`src/rtl/mul_arb.sv`:
```
// mul_arb: two-requester round-robin front end for a shared multiplier.
//
// Ports
//   mul_clk, reset                clock (rising edge), synchronous active-high reset
//   reqN_valid/ready/x/y/signed   request channel N (accept on valid && ready)
//   rspN_valid/ready/result/err   response channel N (taken on valid && ready)
//   m_mul, m_x, m_y, m_signed     start pulse and operands to the multiplier
//   m_complete, m_result          completion strobe and product from the multiplier
//
// Parameter
//   MAX_WAIT                      WAIT cycles allowed for m_complete before abort
//
// Build option
//   MUL_ARB_ZERO_BYPASS_EN        when defined, requests with a zero operand
//                                 skip the multiplier and answer 0 directly
//
// state | meaning
// IDLE  | arbitrate between requesters, ready is combinational
// ISSUE | one-cycle m_mul pulse with latched operands
// WAIT  | wait for m_complete, abort after MAX_WAIT cycles
// RESP  | hold owner's response until rsp_ready

module mul_arb #(
  parameter int MAX_WAIT = 80
) (
  input  logic        mul_clk,
  input  logic        reset,
  input  logic        req0_valid,
  output logic        req0_ready,
  input  logic [31:0] req0_x,
  input  logic [31:0] req0_y,
  input  logic        req0_signed,
  input  logic        req1_valid,
  output logic        req1_ready,
  input  logic [31:0] req1_x,
  input  logic [31:0] req1_y,
  input  logic        req1_signed,
  output logic        rsp0_valid,
  input  logic        rsp0_ready,
  output logic [63:0] rsp0_result,
  output logic        rsp0_err,
  output logic        rsp1_valid,
  input  logic        rsp1_ready,
  output logic [63:0] rsp1_result,
  output logic        rsp1_err,
  output logic        m_mul,
  output logic [31:0] m_x,
  output logic [31:0] m_y,
  output logic        m_signed,
  input  logic        m_complete,
  input  logic [63:0] m_result
);

  typedef enum logic [1:0] {IDLE, ISSUE, WAIT, RESP} state_t;

  // The WAIT cycle whose count is MAX_WAIT-1 is the last one allowed.
  localparam logic [6:0] WAIT_LAST = 7'(MAX_WAIT - 1);

  state_t      state;
  logic        ptr;
  logic        owner;
  logic [6:0]  wait_cnt;

  logic        grant0;
  logic        grant1;
  logic [31:0] sel_x;
  logic [31:0] sel_y;
  logic        sel_signed;
  logic        zero_op;
  logic        rsp_done;

  always_comb begin
    // reset gates ready so no handshake can be seen while reset is held
    grant0     = !reset && (state == IDLE) && req0_valid && (!req1_valid || !ptr);
    grant1     = !reset && (state == IDLE) && req1_valid && (!req0_valid ||  ptr);
    sel_x      = grant1 ? req1_x      : req0_x;
    sel_y      = grant1 ? req1_y      : req0_y;
    sel_signed = grant1 ? req1_signed : req0_signed;
`ifdef MUL_ARB_ZERO_BYPASS_EN
    zero_op    = (sel_x == 32'd0) || (sel_y == 32'd0);
`else
    zero_op    = 1'b0;
`endif
    rsp_done   = owner ? rsp1_ready : rsp0_ready;
  end

  assign req0_ready = grant0;
  assign req1_ready = grant1;

  always_ff @(posedge mul_clk) begin
    if (reset) begin
      state       <= IDLE;
      ptr         <= 1'b0;
      owner       <= 1'b0;
      wait_cnt    <= 7'd0;
      m_mul       <= 1'b0;
      m_x         <= 32'd0;
      m_y         <= 32'd0;
      m_signed    <= 1'b0;
      rsp0_valid  <= 1'b0;
      rsp0_result <= 64'd0;
      rsp0_err    <= 1'b0;
      rsp1_valid  <= 1'b0;
      rsp1_result <= 64'd0;
      rsp1_err    <= 1'b0;
    end else begin
      case (state)
        IDLE: begin
          if (grant0 || grant1) begin
            owner <= grant1;
            ptr   <= !grant1;
            if (zero_op) begin
              state       <= RESP;
              rsp0_valid  <= !grant1;
              rsp1_valid  <= grant1;
              rsp0_result <= 64'd0;
              rsp1_result <= 64'd0;
              rsp0_err    <= 1'b0;
              rsp1_err    <= 1'b0;
            end else begin
              state    <= ISSUE;
              m_mul    <= 1'b1;
              m_x      <= sel_x;
              m_y      <= sel_y;
              m_signed <= sel_signed;
            end
          end
        end
        ISSUE: begin
          m_mul    <= 1'b0;
          wait_cnt <= 7'd0;
          state    <= WAIT;
        end
        WAIT: begin
          // completion on the final allowed cycle still wins over the abort
          if (m_complete || (wait_cnt == WAIT_LAST)) begin
            state    <= RESP;
            m_x      <= 32'd0;
            m_y      <= 32'd0;
            m_signed <= 1'b0;
            if (!owner) begin
              rsp0_valid  <= 1'b1;
              rsp0_result <= m_complete ? m_result : 64'd0;
              rsp0_err    <= !m_complete;
            end else begin
              rsp1_valid  <= 1'b1;
              rsp1_result <= m_complete ? m_result : 64'd0;
              rsp1_err    <= !m_complete;
            end
          end else begin
            wait_cnt <= wait_cnt + 7'd1;
          end
        end
        RESP: begin
          if (rsp_done) begin
            state       <= IDLE;
            rsp0_valid  <= 1'b0;
            rsp0_result <= 64'd0;
            rsp0_err    <= 1'b0;
            rsp1_valid  <= 1'b0;
            rsp1_result <= 64'd0;
            rsp1_err    <= 1'b0;
          end
        end
        default: state <= IDLE;
      endcase
    end
  end

endmodule

```
`config.mk`:
```
export PLATFORM = ihp-sg13g2
export DESIGN_NAME = mul_arb
export DESIGN_NICKNAME = d
export VERILOG_FILES = /design/src/rtl/mul_arb.sv
export SDC_FILE = /design/constraint.sdc
export NUM_CORES = 1
export LEC_CHECK = 0
export BUFFER_PORTS_ARGS = -buffer_cell sg13g2_buf_2
export CAP_MARGIN = 15
export CORE_MARGIN = 20
export CORE_UTILIZATION = 46
export DETAILED_ROUTE_END_ITERATION = 10
export HOLD_SLACK_MARGIN = 0.1
export PLACE_DENSITY = 0.79
export SLEW_MARGIN = 40
export SYNTH_ARGS = -nofsm -noshare
export SYNTH_HDL_FRONTEND = slang
export SYNTH_SLANG_ARGS = --single-unit
```
`constraint.sdc`:
```
create_clock -name mul_clk -period 1.5 [get_ports mul_clk]
set_input_delay 0.075 -clock mul_clk [delete_from_list [all_inputs] [get_ports mul_clk]]
set_output_delay 0.075 -clock mul_clk [all_outputs]
set_load 0.05 [all_outputs]
```
==> results_dict.tcl, run 1 <==
set metrics [dict create \
    outcome "complete, but fails checks" \
    violations "setup timing" \
    drv_slew 0 \
    wl_per_cell_um 30.90 \
    worst_slew_pin_slew_ps 349.0 \
    maxSlewHeadroom 0.8608 \
    area_growth_pct 58.52 \
    r2r-start "wait_cnt[3]$_SDFFE_PP0P_" \
    pre_cts_ws_ps -28.79 \
    fin_crit_ps 1501 \
    drt-total-wl_um 60590 \
    taps 0 \
    vias 11533 \
    stdcell_area_mm2 0.02850 \
    synthTopCellsByCount "nand2_1, dfrbpq_1, nand3_1" \
    worstSetupPathType "reg2reg" \
    reg2reg_slack_ps -1 \
    drt_iter0_markers 1373 \
    ys_ff_latch 209 \
    post-route-period-util 1.001 \
    power_mw 14.62 \
    avgSynthCellArea_um2 17.49 \
    yosysMostFrequentCell "nand2_1" \
    clockBufferDepth 3 \
    antenna_cells 0 \
    synth_top_flop_cell "dfrbpq_1" \
    vias_per_cell 5.881 \
    drv_fanout 0 \
    clk_pin_slew_ps 30 \
    grt_overflow 0 \
    total_leakage_power_nw 882.6 \
    fin_ws_ps -1.335 \
    htreeDepth 2 \
    worstPathRequired_ps 1660 \
    dpl_cell_area_mm2 0.02339 \
    ios 401 \
    synth_top_area_cell "dfrbpq_1" \
    initial_core_util 0.4726 \
    worstPathArrival_ps 1660 \
    drive_gt1_frac 0.2642 \
    rsz0062_at_grt "yes" \
    start_kind "register" \
    core_area_mm2 0.03803 \
    p_per_area_mw_per_mm2 513.0 \
    setup_viol 1 \
    fillers 1463 \
    die_w_um 237.7 \
    utilization 0.7492 \
    end_kind "register" \
    crit_fanout 8 \
    finalHoldViolations 0 \
    fin_nets 2161 \
    r2r_end "rsp1_result[17]$_SDFFE_PP0P_" \
    seq_area_mm2 0.01025 \
    grt_pass1_vias 11097 \
    multi_input_area_mm2 0.006343 \
    cts_sinks 209 \
    setup_tns_ps -1.335 \
    metal4_length_um 7702 \
    grt_max_degree 9 \
    rr_worst_depth 9 \
    rows 51 \
    firstDrtPassIters 5 \
    synth_top_cell_area_share 0.5696 \
    fmax_mhz 666.1 \
    ys_warn_count 1 \
    gp_congestion 0.6108 \
    port_buffers 400 \
    clock-root-buffer "buf_8" \
    endpoint "rsp1_result[17]$_SDFFE_PP0P_" \
    antenna_left 0 \
    cts_tree "done" \
    skew_ps 11.46 \
    metal2Wirelength_um 31930 \
    startpoint "wait_cnt[3]$_SDFFE_PP0P_" \
    wl_metal3_um 20960 \
    drv_cap 0 \
    design.die.area_mm2 0.05649 \
    insertion_delay_ps 300 \
    seq_area_frac_synth 0.5696 \
    numCtsBuffers 32 \
    synth_cells 1028 \
    dp_hpwl_um 38860 \
    grt_pass1_wl_um 85620 \
    netlist_area_mm2 0.01798 \
    grtUsageTotal 0.1320 \
    ys_top_cells_by_area "dfrbpq_1, nand2_1, nand3_1, o21ai_1, a21o_1" \
    antenna_found_initial 0 \
    drc 0 \
    post_synth_num_cell_types 32 \
    die_h_um 237.7 \
    hold_class "in2reg" \
    peakVddDrop_mv 10.71 \
]
-- sequential cells by signal, indices dropped and copies added, names as in the netlist --
register     flops
m_x             32
rsp1_err         1
rsp0_err         1
owner            1
m_signed         1
rsp1_valid       1
m_mul            1
rsp0_valid       1
rsp0_result     64
rsp1_result     64
ptr              1
wait_cnt         7
m_y             32
state            2
-- routing by layer --
metal,part of all wire,track usage
Metal5,0,0
Metal2,0.53,0.3559
Metal3,0.35,0.1641
Metal4,0.13,0.03369
-- through the flow --
stage	hold slack, ps	std cells
2_1_floorplan	173.8	1236
3_3_place_gp	245.5	1715
3_5_place_dp	248.3	1715
4_1_cts	119.9	1951
5_1_grt	153.9	1961
6_report	165.0	1961
-- logic make-up (layout without fill, tap and decap cells) --
logic type                count (synthesis)  after routing  synth area share
buffers and inverters                   104            829           0.07833
AOI/OAI and AO/OA                       276            276            0.1540
and+or+nand+nor                         431            431            0.1913
muxes                                     3              3          0.003129
DFF                                     209            209            0.5696
other                                     1            209         0.0004038
xor gates and xnor gates                  4              4          0.003230
-- worst min-delay path by stage --
stage	slack, ps	endpoint	start	cells after the start
final	170	owner$_SDFFE_PP0P_	req1_valid	4
after global routing	150	owner$_SDFFE_PP0P_	req1_valid	4
after CTS	120	owner$_SDFFE_PP0P_	req1_valid	4
after detailed placement	250	rsp0_result[42]$_SDFFE_PP0P_	m_result[42]	3
after global placement	250	rsp0_result[42]$_SDFFE_PP0P_	m_result[42]	3
after floorplan	170	rsp1_result[10]$_SDFFE_PP0P_	m_result[10]	2
-- final cells by class --
type                    instances  share of cell area
inverters                      10            0.002038
tie cells                     209             0.05323
multi-input cells             714              0.2226
clock buffers                  34             0.05030
flip-flops and latches        209              0.3596
clock inverters                 1           0.0001910
repair buffers                784              0.3121
-- layout by cell type (no fill, tap or decap), drive strengths merged --
cell / netlist / final
buf: 93 / 619
nand2: 265 / 265
tiehi: 1 / 209
dfrbpq: 209 / 209
dlygate4sd3: 0 / 199
nand3: 134 / 134
o21ai: 132 / 132
a21oi: 73 / 73
a21o: 65 / 65
nor2: 13 / 13
inv: 10 / 11
a221oi: 5 / 5
nand2b: 5 / 5
nor3: 4 / 4
nand4: 3 / 3
and2: 3 / 3
xor2: 3 / 3
mux2: 3 / 3
and4: 2 / 2
and3: 1 / 1
xnor2: 1 / 1
a22oi: 1 / 1
nor4: 1 / 1
-- repair_timing --
action / 4_1_cts / 5_1_grt
pin swaps: 2 / 24
hold buffers: 199 / 0
setup endpoints to repair: 36 / 138
gates resized for setup: 1 / 54
setup buffers: 2 / 10
hold endpoints to repair: 198 / 0
-- power by group --
part / internal, mW / switching (mW)
clock network: 3.04 / 1.64
registers: 7.84 / 0.0848
logic: 0.877 / 1.14
-- worst max-delay path, stage by stage, from the launching register on --
cell,delay (ps)
dfrbpq_2,190
and4_1,180
nand4_1,160
a221oi_1,230
buf_2,160
buf_16,100
buf_16,70
buf_8,70
nand3_1,110
o21ai_1,80
Note: power is estimated with default switching activity, not from simulation.
==> inputs of run 2 (changes only) <==
- GPL_TIMING_DRIVEN: default -> 0
==> run 2 against run 1 <==
- the run still ends with setup timing unresolved
- via count is 7.5% higher
- die area stayed put
- first-iteration DRC count is 1.1% higher
- hold slack better by 20 ps
- final cell count is 2.8% higher
- core utilization is 7.9 points higher
- design area is 11% higher
- critical path depth is 1 higher
- clock-buffer cell count stayed put
- sequential power hardly changed
- fmax is 11% lower
- combinational power is 36% higher
- critical endpoint is now rsp1_result[28]$_SDFFE_PP0P_
- largest cell class is now non-clock buffers
==> results_dict.tcl, run 2 (synthesis gave the netlist of run 1 again) <==
set metrics [dict create \
    outcome "complete, but fails checks" \
    grt_pass1_wl_um 97330 \
    hold_start "reset" \
    end_kind "register" \
    initial_core_util 0.4726 \
    peakVddDrop_mv 12.66 \
    r2r_end "rsp1_result[28]$_SDFFE_PP0P_" \
    clock_power_share 0.308 \
    layout_common_cells "buf_2, nand2_1, tiehi" \
    core_area_mm2 0.03803 \
    drt_iter0_markers 1388 \
    clockBufferDepth 3 \
    pwr-share-comb 0.178 \
    ios 401 \
    antenna_found_initial 0 \
    reg2reg_slack_ps -190 \
    setup_tns_ps -11610 \
    vias_per_cell 6.153 \
    hold-path-cell-count 3 \
    skew_ps 15.93 \
    grt_max_degree 9 \
    numCtsBuffers 32 \
    die_w_um 237.7 \
    drc 0 \
    drive_gt1_frac 0.3032 \
    p_per_area_mw_per_mm2 489.4 \
    fmax_mhz 591.4 \
    grt_pass1_vias 11637 \
    antenna_cells 0 \
    maxSlewHeadroom 0.8919 \
    taps 0 \
    worstSetupPathType "reg2reg" \
    worstPathRequired_ps 1640 \
    drv_slew 0 \
    rr_worst_depth 10 \
    gp_congestion 0.6103 \
    setup_viol 176 \
    p_int_mw 12.30 \
    drv_cap 0 \
    antenna_left 0 \
    grt_overflow 0 \
    rsz0062_at_grt "yes" \
    clk_pin_slew_ps 30 \
    power_mw 15.41 \
    rows 51 \
    cts_tree "done" \
    design.die.area_mm2 0.05649 \
    r2r-start "state[1]$_SDFFE_PP0P_" \
    start_kind "register" \
    die_h_um 237.7 \
    worstPathArrival_ps 1830 \
    finalHoldViolations 0 \
    fillers 1173 \
    vias 12398 \
    final_common_cell "buf_2" \
    fin_crit_ps 1691 \
    drv_fanout 0 \
    whs_endpoint "rsp0_err$_SDFFE_PP0P_" \
    firstDrtPassIters 5 \
    drt-total-wl_um 70920 \
    cts_sinks 209 \
    violations "setup timing" \
    dpl_cell_area_mm2 0.02374 \
    worst_slew_pin_slew_ps 271.0 \
    crit_fanout 8 \
    port_buffers 399 \
    p_sw_mw 3.118 \
    fin_nets 2215 \
    area_growth_pct 75.21 \
    grtUsageTotal 0.1512 \
    wl_per_cell_um 35.20 \
    power_switching_share 0.2023 \
    clock-root-buffer "buf_8" \
    post-route-period-util 1.127 \
    total_leakage_power_nw 808.3 \
    dp_hpwl_um 42990 \
    hold_class "in2reg" \
    fin_ws_ps -191.0 \
    stdcell_area_mm2 0.03149 \
    insertion_delay_ps 300 \
    htreeDepth 2 \
    power_frac_seq 0.514 \
    reg.largest.list "rsp0_result (64), rsp1_result (64)" \
]
[run 2: cell count changes in the layout (fill, tap and decap cells not counted), sizes merged]
cell         change
buf             +55
dlygate4sd3      -2
dlygate4sd2      +1
[run 2: cell type report]
cell class,instances,area [um2],share of cell area
tie,209,1517,0.04816
timing repair buffer,753,10080,0.3200
clock buffer,34,1433,0.04551
inverter,10,58.06,0.001844
sequential,209,10250,0.3253
clock inverter,1,5.443,0.0001728
multi-input combinational,714,6396,0.2031
buffer,85,1762,0.05594
[run 2: metal layers]
metal,routed length (um),global-route usage
Metal4,8642,0.02422
Metal5,19,0
Metal3,25540,0.1967
Metal2,36720,0.4111
[run 2: power groups by stage]
stage | Sequential (mW) | Clock, mW | Combinational, mW
after CTS | 7.92 | 4.70 | 2.38
final | 7.93 | 4.74 | 2.74
after global routing | 7.94 | 4.92 | 2.85
after global placement | 7.97 | 0 | 1.49
after detailed placement | 7.98 | 0 | 1.59
after floorplan | 8.31 | 0 | 0.602
[run 2: timing repair]
item	4_1_cts	5_1_grt
resized for setup	201	102
hold buffers	197	0
setup buffers	38	42
hold endpoints to repair	196	0
pin swaps	113	61
setup endpoints to repair	196	200
[run 2: worst max path at each step]
stage | startpoint | end | slack, ps | depth (start not counted)
floorplan | wait_cnt[2]$_SDFFE_PP0P_ | rsp1_result[10]$_SDFFE_PP0P_ | 100 | 10
CTS | wait_cnt[3]$_SDFFE_PP0P_ | rsp1_result[14]$_SDFFE_PP0P_ | -180 | 13
finish | state[1]$_SDFFE_PP0P_ | rsp1_result[28]$_SDFFE_PP0P_ | -190 | 10
global route | wait_cnt[0]$_SDFFE_PP0P_ | rsp1_result[28]$_SDFFE_PP0P_ | -300 | 11
global placement | wait_cnt[2]$_SDFFE_PP0P_ | rsp1_result[23]$_SDFFE_PP0P_ | -110 | 10
detailed placement | wait_cnt[1]$_SDFFE_PP0P_ | rsp1_result[28]$_SDFFE_PP0P_ | -1010 | 13
[run 2: worst max-delay path: stages (launching register included)]
cell	delay [ps]
dfrbpq_1	180
buf_8	80
buf_4	110
nand2b_2	100
nor3_2	140
buf_2	130
buf_4	150
buf_8	100
buf_1	210
nand3_1	200
o21ai_1	120
[run 2: stage by stage]
step | utilization | std cells | hold slack (ps) | setup slack, ps
3_3_place_gp | 0.6075 | 1635 | 245.1 | -105.1
6_report | 0.8281 | 2015 | 185.5 | -191.0
5_1_grt | 0.8281 | 2015 | 160.2 | -298.1
2_1_floorplan | - | 1236 | 173.8 | 99.31
3_5_place_dp | 0.6243 | 1723 | 233.0 | -1009
4_1_cts | 0.8018 | 1989 | 118.2 | -177.5
==> inputs of run 3 (changes only) <==
- CORE_UTILIZATION: 46 -> 47
- CTS_BUF_LIST: default -> sg13g2_buf_4 sg13g2_buf_8
- PLACE_DENSITY: 0.79 -> 0.8
==> run 3 against run 2 <==
- the flow still finishes with violations (setup timing)
- fmax rose by 8.1%
- critical endpoint is now m_y[22]$_SDFFE_PP0P_
- sequential power barely moved
- combinational power fell by 6%
- sequential share of layout area rose by 1.5 points
- first-iteration DRC count fell by 10%
- critical path type unchanged
==> results_dict.tcl, run 3 (synthesis gave the netlist of run 1 again) <==
set metrics [dict create \
    whs_endpoint "rsp1_err$_SDFFE_PP0P_" \
    design.die.area_mm2 0.05549 \
    insertion_delay_ps 270 \
    outcome "complete, but fails checks" \
    finalHoldViolations 0 \
    wl_per_cell_um 33.02 \
    clockBufferDepth 3 \
    antenna_found_initial 0 \
    critical-path-top-delay-family "buffers and inverters" \
    drt-total-wl_um 65780 \
    end_kind "register" \
    wl_metal3_um 24160 \
    hold_class "in2reg" \
    r2r_end "m_y[22]$_SDFFE_PP0P_" \
    reg.largest.list "rsp0_result (64), rsp1_result (64)" \
    seq_area_mm2 0.01025 \
    worst-path-stages 11 \
    reg2reg_slack_ps -60 \
    r2r-start "wait_cnt[1]$_SDFFE_PP0P_" \
    worst_slew_pin_slew_ps 235.9 \
    taps 0 \
    drv_cap 0 \
    crit_chain "and4_1 > nand4_1 > buf_4 > buf_2 > a221oi_1 > nor2_1 > buf_4 > buf_16 > buf_16 > buf_1 > a21o_1" \
    fillers 1274 \
    drv_fanout 0 \
    drv_slew 0 \
    clk_pin_slew_ps 40 \
    layout_common_cells "buf_2, nand2_1, tiehi" \
    maxSlewHeadroom 0.9059 \
    rsz0062_at_grt "yes" \
    cp_num_buf_inv 6 \
    area_growth_pct 67.44 \
    grt_max_degree 9 \
    violations "setup timing" \
    metal2Wirelength_um 34450 \
    rows 51 \
    drt_iter0_markers 1245 \
    p_per_area_mw_per_mm2 451.2 \
    antenna_cells 0 \
    drive_gt1_frac 0.2997 \
    worstPathArrival_ps 1720 \
    cts_sinks 209 \
    gp_congestion 0.6017 \
    ios 401 \
    fmax_mhz 639.3 \
    metal4_length_um 7134 \
    clock-root-buffer "buf_8" \
    peakVddDrop_mv 10.83 \
    die_w_um 235.6 \
    vias_per_cell 5.927 \
    antenna_left 0 \
    worstSetupPathType "reg2reg" \
    fin_ws_ps -64.24 \
    skew_ps 8.905 \
    drc 0 \
    total_leakage_power_nw 825.0 \
    core_area_mm2 0.03766 \
    dp_hpwl_um 42820 \
    grt_pass1_vias 11714 \
    crit_slowest_cell "dfrbpq_2" \
    numCtsBuffers 32 \
    start_kind "register" \
    multi_input_area_mm2 0.006408 \
    fin_crit_ps 1564 \
    die_h_um 235.6 \
    crit_fanout 5 \
    worstPathRequired_ps 1660 \
    grtUsageTotal 0.1482 \
    post-route-period-util 1.043 \
    htreeDepth 2 \
    fin_nets 2192 \
    firstDrtPassIters 4 \
    rr_worst_depth 11 \
    port_buffers 399 \
    grt_overflow 0 \
    pre_cts_ws_ps -1010 \
    setup_viol 79 \
    hold_start "reset" \
    holdWs_ps 170.4 \
    grt_pass1_wl_um 92460 \
    crit_path_max_incr_delay_ps 190 \
    vias 11807 \
    final_common_cell "buf_2" \
    cts_tree "done" \
    hold-path-cell-count 3 \
    initial_core_util 0.4773 \
]
[run 3: worst max-delay path by stage]
stage | from | end | slack, ps
2_1_floorplan | wait_cnt[2]$_SDFFE_PP0P_ | rsp1_result[10]$_SDFFE_PP0P_ | 100
3_3_place_gp | wait_cnt[0]$_SDFFE_PP0P_ | rsp1_result[23]$_SDFFE_PP0P_ | -100
3_5_place_dp | wait_cnt[0]$_SDFFE_PP0P_ | rsp1_result[44]$_SDFFE_PP0P_ | -1010
4_1_cts | wait_cnt[3]$_SDFFE_PP0P_ | rsp1_result[18]$_SDFFE_PP0P_ | -160
5_1_grt | wait_cnt[1]$_SDFFE_PP0P_ | rsp0_result[25]$_SDFFE_PP0P_ | -170
6_report | wait_cnt[1]$_SDFFE_PP0P_ | m_y[22]$_SDFFE_PP0P_ | -60
[run 3: what timing repair did]
action	CTS	global route
setup endpoints to repair	194	196
resized for setup	196	76
hold buffers	197	0
setup buffers	29	19
pin swaps	109	43
endpoints found under the hold margin	196	0
[run 3: metal layers]
metal,vias to the layer above,share of wire,GRT usage
Metal1,5398,-,-
Metal2,5600,0.52,0.3904
Metal5,-,0.00055,0
Metal3,800,0.37,0.1992
Metal4,9,0.11,0.02778
[run 3: worst register-to-register path: stages, from the launching register on]
cell and delay (ps):
dfrbpq_2 190, and4_1 170, nand4_1 140, buf_4 120, buf_2 80, a221oi_1 160, nor2_1 100, buf_4 120
buf_16 90, buf_16 80, buf_1 70, a21o_1 130
[run 3: metrics by stage]
| step | util | instances | TNS (ps) | cell area (um2) | power (mW) |
|---|---|---|---|---|---|
| floorplan | - | 1236 | 0 | 19480 | 8.907 |
| global placement | 0.6135 | 1635 | -4309 | 23100 | 9.460 |
| detailed placement | 0.6304 | 1723 | -95200 | 23740 | 9.572 |
| CTS | 0.7826 | 1983 | -15200 | 29470 | 13.28 |
| global route | 0.7992 | 1992 | -18190 | 30100 | 13.88 |
| finish | 0.7992 | 1992 | -2617 | 30100 | 13.58 |
[run 3: area by class of cell]
class                           instances  share of cell area
Clock buffer                           33             0.02586
Tie cell                              209             0.05040
Multi-Input combinational cell        714              0.2129
Buffer                                 89             0.05673
Sequential cell                       209              0.3404
Inverter                               10            0.001989
Clock inverter                          2           0.0007837
Timing Repair Buffer                  726              0.3109
[run 3: power by group]
part	switching (mW)	internal [mW]	total, mW
registers	0.0874	7.83	7.91
clock network	1.46	1.64	3.09
logic	1.28	1.29	2.57
